File: config.mk
export PLATFORM = asap7
export DESIGN_NAME = spart_rx
export DESIGN_NICKNAME = d
export VERILOG_FILES = /design/src/rtl/spart_rx.sv
export SDC_FILE = /design/constraint.sdc
export NUM_CORES = 1
export LEC_CHECK = 0
export BUFFER_PORTS_ARGS = -buffer_cell BUFx2_ASAP7_75t_R
export CORE_MARGIN = 2.5
export CORE_UTILIZATION = 40
export CORNER = BC
export DETAILED_ROUTE_END_ITERATION = 8
export GPL_TIMING_DRIVEN = 0
export PLACE_DENSITY = 0.67
export SYNTH_ARGS = -nofsm -noshare
export SYNTH_HDL_FRONTEND = slang
export SYNTH_SLANG_ARGS = --single-unit
File: constraint.sdc
# times in ps, capacitances in fF
create_clock -name clk -period 245 [get_ports clk]
set_input_delay 24.5 -clock clk [delete_from_list [all_inputs] [get_ports clk]]
set_output_delay 24.5 -clock clk [all_outputs]
set_load 3 [all_outputs]
File: src/rtl/spart_rx.sv
// -----------------------------------------------------------------------------
// spart_rx
//
// Receive stage of the SPART. Uses the oversampled baud tick from the baud-rate
// generator to find the start bit of an asynchronous 8N1 (LSB first) frame on
// rxd. It samples each data bit at mid-bit and presents the assembled byte to
// the bus interface, together with a data-available flag and error flags.
//
// Parameters
//   DATA_BITS   data bits per frame (5..8)
//   OVERSAMPLE  enable ticks per bit period (even, >= 4)
//
// Ports
//   clk          system clock, rising edge
//   rst_n        asynchronous active-low reset
//   enable       one-clk-wide baud tick (OVERSAMPLE ticks per bit)
//   rxd          serial receive line, idles high
//   rd           one-clk-wide read strobe, acknowledges the held byte
//   rx_data      last received byte
//   rda          receive data available
//   framing_err  stop bit of the held byte was sampled low
//   overrun_err  a byte completed while rda was still set
//
// Build option
//   SPART_RX_SYNC_EN  when defined, rxd passes through a two-flop synchroniser
//                     (flops reset to 1) before the FSM, which adds two clk of
//                     latency to every sample. When undefined, rxd is sampled
//                     directly. Use the undefined build only when rxd is
//                     already synchronous to clk.
// -----------------------------------------------------------------------------
module spart_rx #(
    parameter int DATA_BITS  = 8,
    parameter int OVERSAMPLE = 16
) (
    input  logic                 clk,
    input  logic                 rst_n,
    input  logic                 enable,
    input  logic                 rxd,
    input  logic                 rd,
    output logic [DATA_BITS-1:0] rx_data,
    output logic                 rda,
    output logic                 framing_err,
    output logic                 overrun_err
);

    localparam int TW = $clog2(OVERSAMPLE);
    localparam int BW = $clog2(DATA_BITS);

    localparam logic [TW-1:0] MID_TICK  = TW'(OVERSAMPLE / 2 - 1);
    localparam logic [TW-1:0] LAST_TICK = TW'(OVERSAMPLE - 1);
    localparam logic [BW-1:0] LAST_BIT  = BW'(DATA_BITS - 1);

    typedef enum logic [1:0] {
        IDLE,
        START,
        DATA,
        STOP
    } state_t;

    state_t               state;
    state_t               state_next;
    logic [TW-1:0]        tick_cnt;
    logic [TW-1:0]        tick_next;
    logic [BW-1:0]        bit_cnt;
    logic [BW-1:0]        bit_next;
    logic [DATA_BITS-1:0] shift;
    logic                 shift_en;
    logic                 complete;
    logic                 rxd_s;

`ifdef SPART_RX_SYNC_EN
    logic sync_1;
    logic sync_2;

    // Two-flop synchroniser for the asynchronous line. Both flops reset to the
    // idle level so that a reset does not look like a start bit.
    always_ff @(posedge clk or negedge rst_n) begin
        if (!rst_n) begin
            sync_1 <= 1'b1;
            sync_2 <= 1'b1;
        end else begin
            sync_1 <= rxd;
            sync_2 <= sync_1;
        end
    end

    assign rxd_s = sync_2;
`else
    assign rxd_s = rxd;
`endif

    // State, tick counter and bit counter registers. All the decisions are
    // made in the combinational block below. Here the values are only captured.
    always_ff @(posedge clk or negedge rst_n) begin
        if (!rst_n) begin
            state    <= IDLE;
            tick_cnt <= '0;
            bit_cnt  <= '0;
        end else begin
            state    <= state_next;
            tick_cnt <= tick_next;
            bit_cnt  <= bit_next;
        end
    end

    // Next-state logic. Nothing moves without a baud tick. START waits half a
    // bit so that every later sample lands at mid-bit. DATA and STOP then step
    // one full bit at a time. STOP returns to IDLE at mid-stop, so the next
    // start bit can follow straight after the stop bit.
    always_comb begin
        state_next = state;
        tick_next  = tick_cnt;
        bit_next   = bit_cnt;
        shift_en   = 1'b0;
        complete   = 1'b0;
        if (enable) begin
            case (state)
                IDLE: begin
                    if (!rxd_s) begin
                        tick_next  = '0;
                        bit_next   = '0;
                        state_next = START;
                    end
                end
                START: begin
                    if (tick_cnt == MID_TICK) begin
                        tick_next  = '0;
                        state_next = rxd_s ? IDLE : DATA;
                    end else begin
                        tick_next = tick_cnt + 1'b1;
                    end
                end
                DATA: begin
                    if (tick_cnt == LAST_TICK) begin
                        tick_next = '0;
                        shift_en  = 1'b1;
                        if (bit_cnt == LAST_BIT) begin
                            bit_next   = '0;
                            state_next = STOP;
                        end else begin
                            bit_next = bit_cnt + 1'b1;
                        end
                    end else begin
                        tick_next = tick_cnt + 1'b1;
                    end
                end
                STOP: begin
                    if (tick_cnt == LAST_TICK) begin
                        tick_next  = '0;
                        complete   = 1'b1;
                        state_next = IDLE;
                    end else begin
                        tick_next = tick_cnt + 1'b1;
                    end
                end
                default: begin
                    state_next = IDLE;
                end
            endcase
        end
    end

    // Shift register. Bits arrive LSB first, so each new bit enters at the
    // top. After DATA_BITS shifts, the first bit received sits in bit 0.
    always_ff @(posedge clk or negedge rst_n) begin
        if (!rst_n) begin
            shift <= '0;
        end else if (shift_en) begin
            shift <= {rxd_s, shift[DATA_BITS-1:1]};
        end
    end

    // Bus-facing holding register and flags. When a frame completes on the
    // same edge as a read strobe, the new frame wins. In that case rda stays
    // set and no overrun is reported, because the old byte was just read.
    // A read clears the flags only. rx_data keeps its value so that software
    // can still look at it.
    always_ff @(posedge clk or negedge rst_n) begin
        if (!rst_n) begin
            rx_data     <= '0;
            rda         <= 1'b0;
            framing_err <= 1'b0;
            overrun_err <= 1'b0;
        end else if (complete) begin
            rx_data     <= shift;
            rda         <= 1'b1;
            framing_err <= ~rxd_s;
            overrun_err <= rda & ~rd;
        end else if (rd) begin
            rda         <= 1'b0;
            framing_err <= 1'b0;
            overrun_err <= 1'b0;
        end
    end

endmodule

==> flow_metrics.py <==
metrics = {
    "floorplan": {
        "io_pins": 16,
        "core_sq_um": 48.1,
        "die-area_sq_um": 148,
        "fp.dieH_microns": 12.2,
        "die_w_microns": 12.2,
        "initial_core_util_pct": 42.8,
        "core.rowCount": 25,
    },
    "global_routing": {
        "gr-usage-m4_pct": 0.904,
        "top_usage_layer": "M2",
        "first_global_vias": 1201,
        "grt_max_degree": 29,
        "grt_pass1_wl_microns": 592,
        "grt_overflow": 0,
        "use_m3_pct": 5.79,
        "grt_use_total_pct": 3.00,
        "grt_util_m2_pct": 7.03,
    },
    "setup_path": {
        "r2r-start": "tick_cnt[0]",
        "cpMaxStageDelayCell": "DFFASRHQNx1",
        "r2r_setup_slack_ps": 43,
        "cp-start-kind": "register",
        "cp-end-kind": "register",
        "critical_path.max_stage_delay_ps": 63,
        "arrival_ps": 231,
        "path_class": "reg -> reg",
        "rr_worst_depth": 6,
        "crit_chain": "OR4x2 -> OR3x1 -> BUFx6f -> BUFx12f -> NAND2x1 -> OA21x2",
        "path_max_fanout": 10,
        "reg2reg_to": "shift[6]",
        "required_ps": 274,
    },
    "clock_tree": {
        "clock-root-buffer": "BUFx2",
        "cts.repair.resized": 0,
        "cts_tree": "built",
        "clock_sinks": 28,
        "htreeDepth": 1,
        "clk_pin_slew_worst_paths_ps": 33,
        "postCtsSetupBuffers": 0,
        "clockBufferDepth": 2,
        "cts_hold_buf": 3,
        "cts-buffers-inserted": 3,
        "clock_latency_ps": 38,
    },
    "timing": {
        "max_freq_mhz": 4940,
        "fin_crit_ps": 202,
        "rsz0062_at_grt": "no",
        "final_max_slew_viol_count": 0,
        "tns_ps": 0,
        "worst_pin_slew_ps": 94.4,
        "final.setup_skew_ps": 3.24,
        "setup_violations": 0,
        "slew_headroom_pct": 70.5,
        "hold_viol": 0,
        "post-route-period-util_pct": 82.6,
        "setup_ws_ps": 42.5,
    },
    "power": {
        "cell_internal_pwr_mw": 0.396,
        "p_per_area_nw_per_um2": 25000,
        "clkPwrFrac_pct": 13.8,
        "max-vdd-ir-drop_mv": 4.92,
        "combPwrFrac_pct": 42.1,
        "sequentialPowerShare_pct": 44.1,
        "p_sw_share_pct": 36.5,
        "total_leakage_power_nw": 12.5,
        "netSwitchingPower_mw": 0.228,
    },
    "drt": {
        "vias": 1342,
        "avgViaCountPerCell": 5.59,
        "totalWireLength_microns": 355,
        "drtAntennaViolNets": 0,
        "drt_iter0_markers": 43,
        "drc_errors": 0,
        "first_pass_iters": 2,
        "wl_per_cell_microns": 1.48,
    },
    "cells_and_area": {
        "drive_above_1_share_pct": 30.0,
        "nFillCells": 259,
        "syn_to_final_growth_pct": 21.1,
        "fin_nets": 196,
        "finish.utilization_pct": 51.9,
        "antenna_cells": 0,
    },
    "logic_synthesis": {
        "yosysWarnings": 1,
        "synth_area_per_cell_sq_um": 0.146,
        "synth_area_leaders": "DFFASRHQNx1, OA21x2, NAND2x1",
        "synthCells": 141,
        "ys_seq_elements": 28,
        "synthDistinctLibCells": 29,
        "synth_top_cell_by_area": "DFFASRHQNx1",
        "syn-cell-area_sq_um": 20.6,
        "synth-seq-area-share_pct": 51.5,
        "synth_top_area_share_pct": 51.5,
    },
    "placement": {
        "port_buffers": 15,
        "place_congestion": 0.486,
        "hpwl_microns": 262,
        "pre_cts_slack_ps": 46.8,
    },
    "outcome": {
        "status": "complete, no violations",
    },
    "worst_hold_path": {
        "min_path_cells": 3,
        "worstHoldStart": "rd",
        "worst_hold_path.endpoint": "rda",
        "hold_class": "in -> reg",
    },
    "flow_run": {
        "maxCapViolCount": 0,
    },
}
## layer usage
layer  routed length [microns]  part of all wire [%]
M3                         180                    51
M4                          20                   5.6
M7                           0                     0
M2                         144                    41
M5                          10                   2.8
M6                           0                     0
## synth_stat cells
master	count
DFFASRHQNx1	28
BUFx3	2
BUFx6f	1
NOR2x1	2
OR4x2	2
AND5x2	1
BUFx12f	1
OR2x4	1
OR5x1	1
NOR3x1	1
OR4x1	1
OA21x2	18
AOI221x1	1
AO221x1	1
INVx1	28
AND3x1	3
AND2x2	3
NAND2x1	20
OR3x1	5
BUFx2	1
AO22x1	1
AND5x1	1
XNOR2x2	1
TIEHIx1	1
OAI21x1	3
OA211x2	2
OR2x2	2
AND4x1	2
AO21x1	7
## worst max-delay path: cells and delay by family, from the launching register on
family | cells | cell delay (ps)
DFF | 1 | 63
buffers and inverters | 2 | 33
and+or+nand+nor | 3 | 77
AOI/OAI and AO/OA | 1 | 17
## kinds of logic after synthesis
| family | share of synthesized area (%) |
|---|---|
| compound gates | 17.0 |
| xor+xnor | 0.778 |
| other cells | 0.212 |
| flops | 51.5 |
| simple gates | 21.4 |
| buf+inv | 9.12 |
## cell type report
type                       count  area, sq um  share of cell area [%]
timing repair buffer          18         1.31                    5.26
buffer                         5        0.656                    2.63
tie                           28         1.22                    4.91
clock buffer                   4        0.394                    1.58
inverter                      28         1.22                    4.91
multi-input combinational     79         8.08                    32.4
sequential                    28         10.6                    42.5
tap                           50         1.46                    5.84
## sequential cells by signal (all words and copies together) (netlist names)
name	flops
rx_data	8
shift	8
tick_cnt	4
bit_cnt	3
state	2
framing_err	1
overrun_err	1
rda	1
## cell usage in the layout (no fill, tap or decap), types with 3 or more instances in the layout
cell | synthesis | layout
OAI21x1 | 3 | 3
AO21x1 | 7 | 7
NAND2x1 | 20 | 20
BUFx2 | 1 | 22
OA21x2 | 18 | 18
AND3x1 | 3 | 3
INVx1 | 28 | 28
OR3x1 | 5 | 5
DFFASRHQNx1 | 28 | 28
TIEHIx1 | 1 | 28
AND2x2 | 3 | 3
## metrics by stage
stage | instances | hold WS [ps] | total power, mW | instance area [sq um]
2_1_floorplan | 168 | 7.60 | 0.488 | 21.8
3_3_place_gp | 233 | 36.9 | 0.539 | 24.3
3_5_place_dp | 233 | 37.2 | 0.543 | 24.3
4_1_cts | 240 | 1.47 | 0.628 | 25.0
5_1_grt | 240 | 0.0236 | 0.648 | 25.0
6_report | 240 | 2.57 | 0.624 | 25.0
## worst max path at each step
stage	startpoint	to	slack, ps	cells past startpoint
after floorplan	tick_cnt[0]	shift[6]	56	6
after global placement	tick_cnt[0]	shift[7]	48	6
after detailed placement	tick_cnt[0]	shift[6]	47	6
after CTS	tick_cnt[0]	shift[6]	43	6
after global routing	tick_cnt[3]	shift[7]	38	6
final	tick_cnt[0]	shift[6]	43	6
## power by group through the flow
| stage | registers (mW) | clock network (mW) | logic (mW) |
|---|---|---|---|
| after floorplan | 0.275 | 0 | 0.213 |
| after global placement | 0.279 | 0 | 0.260 |
| after detailed placement | 0.280 | 0 | 0.263 |
| after CTS | 0.275 | 0.0878 | 0.266 |
| after global routing | 0.278 | 0.0925 | 0.278 |
| final | 0.275 | 0.0862 | 0.263 |
(Power assumes the default switching activity.)
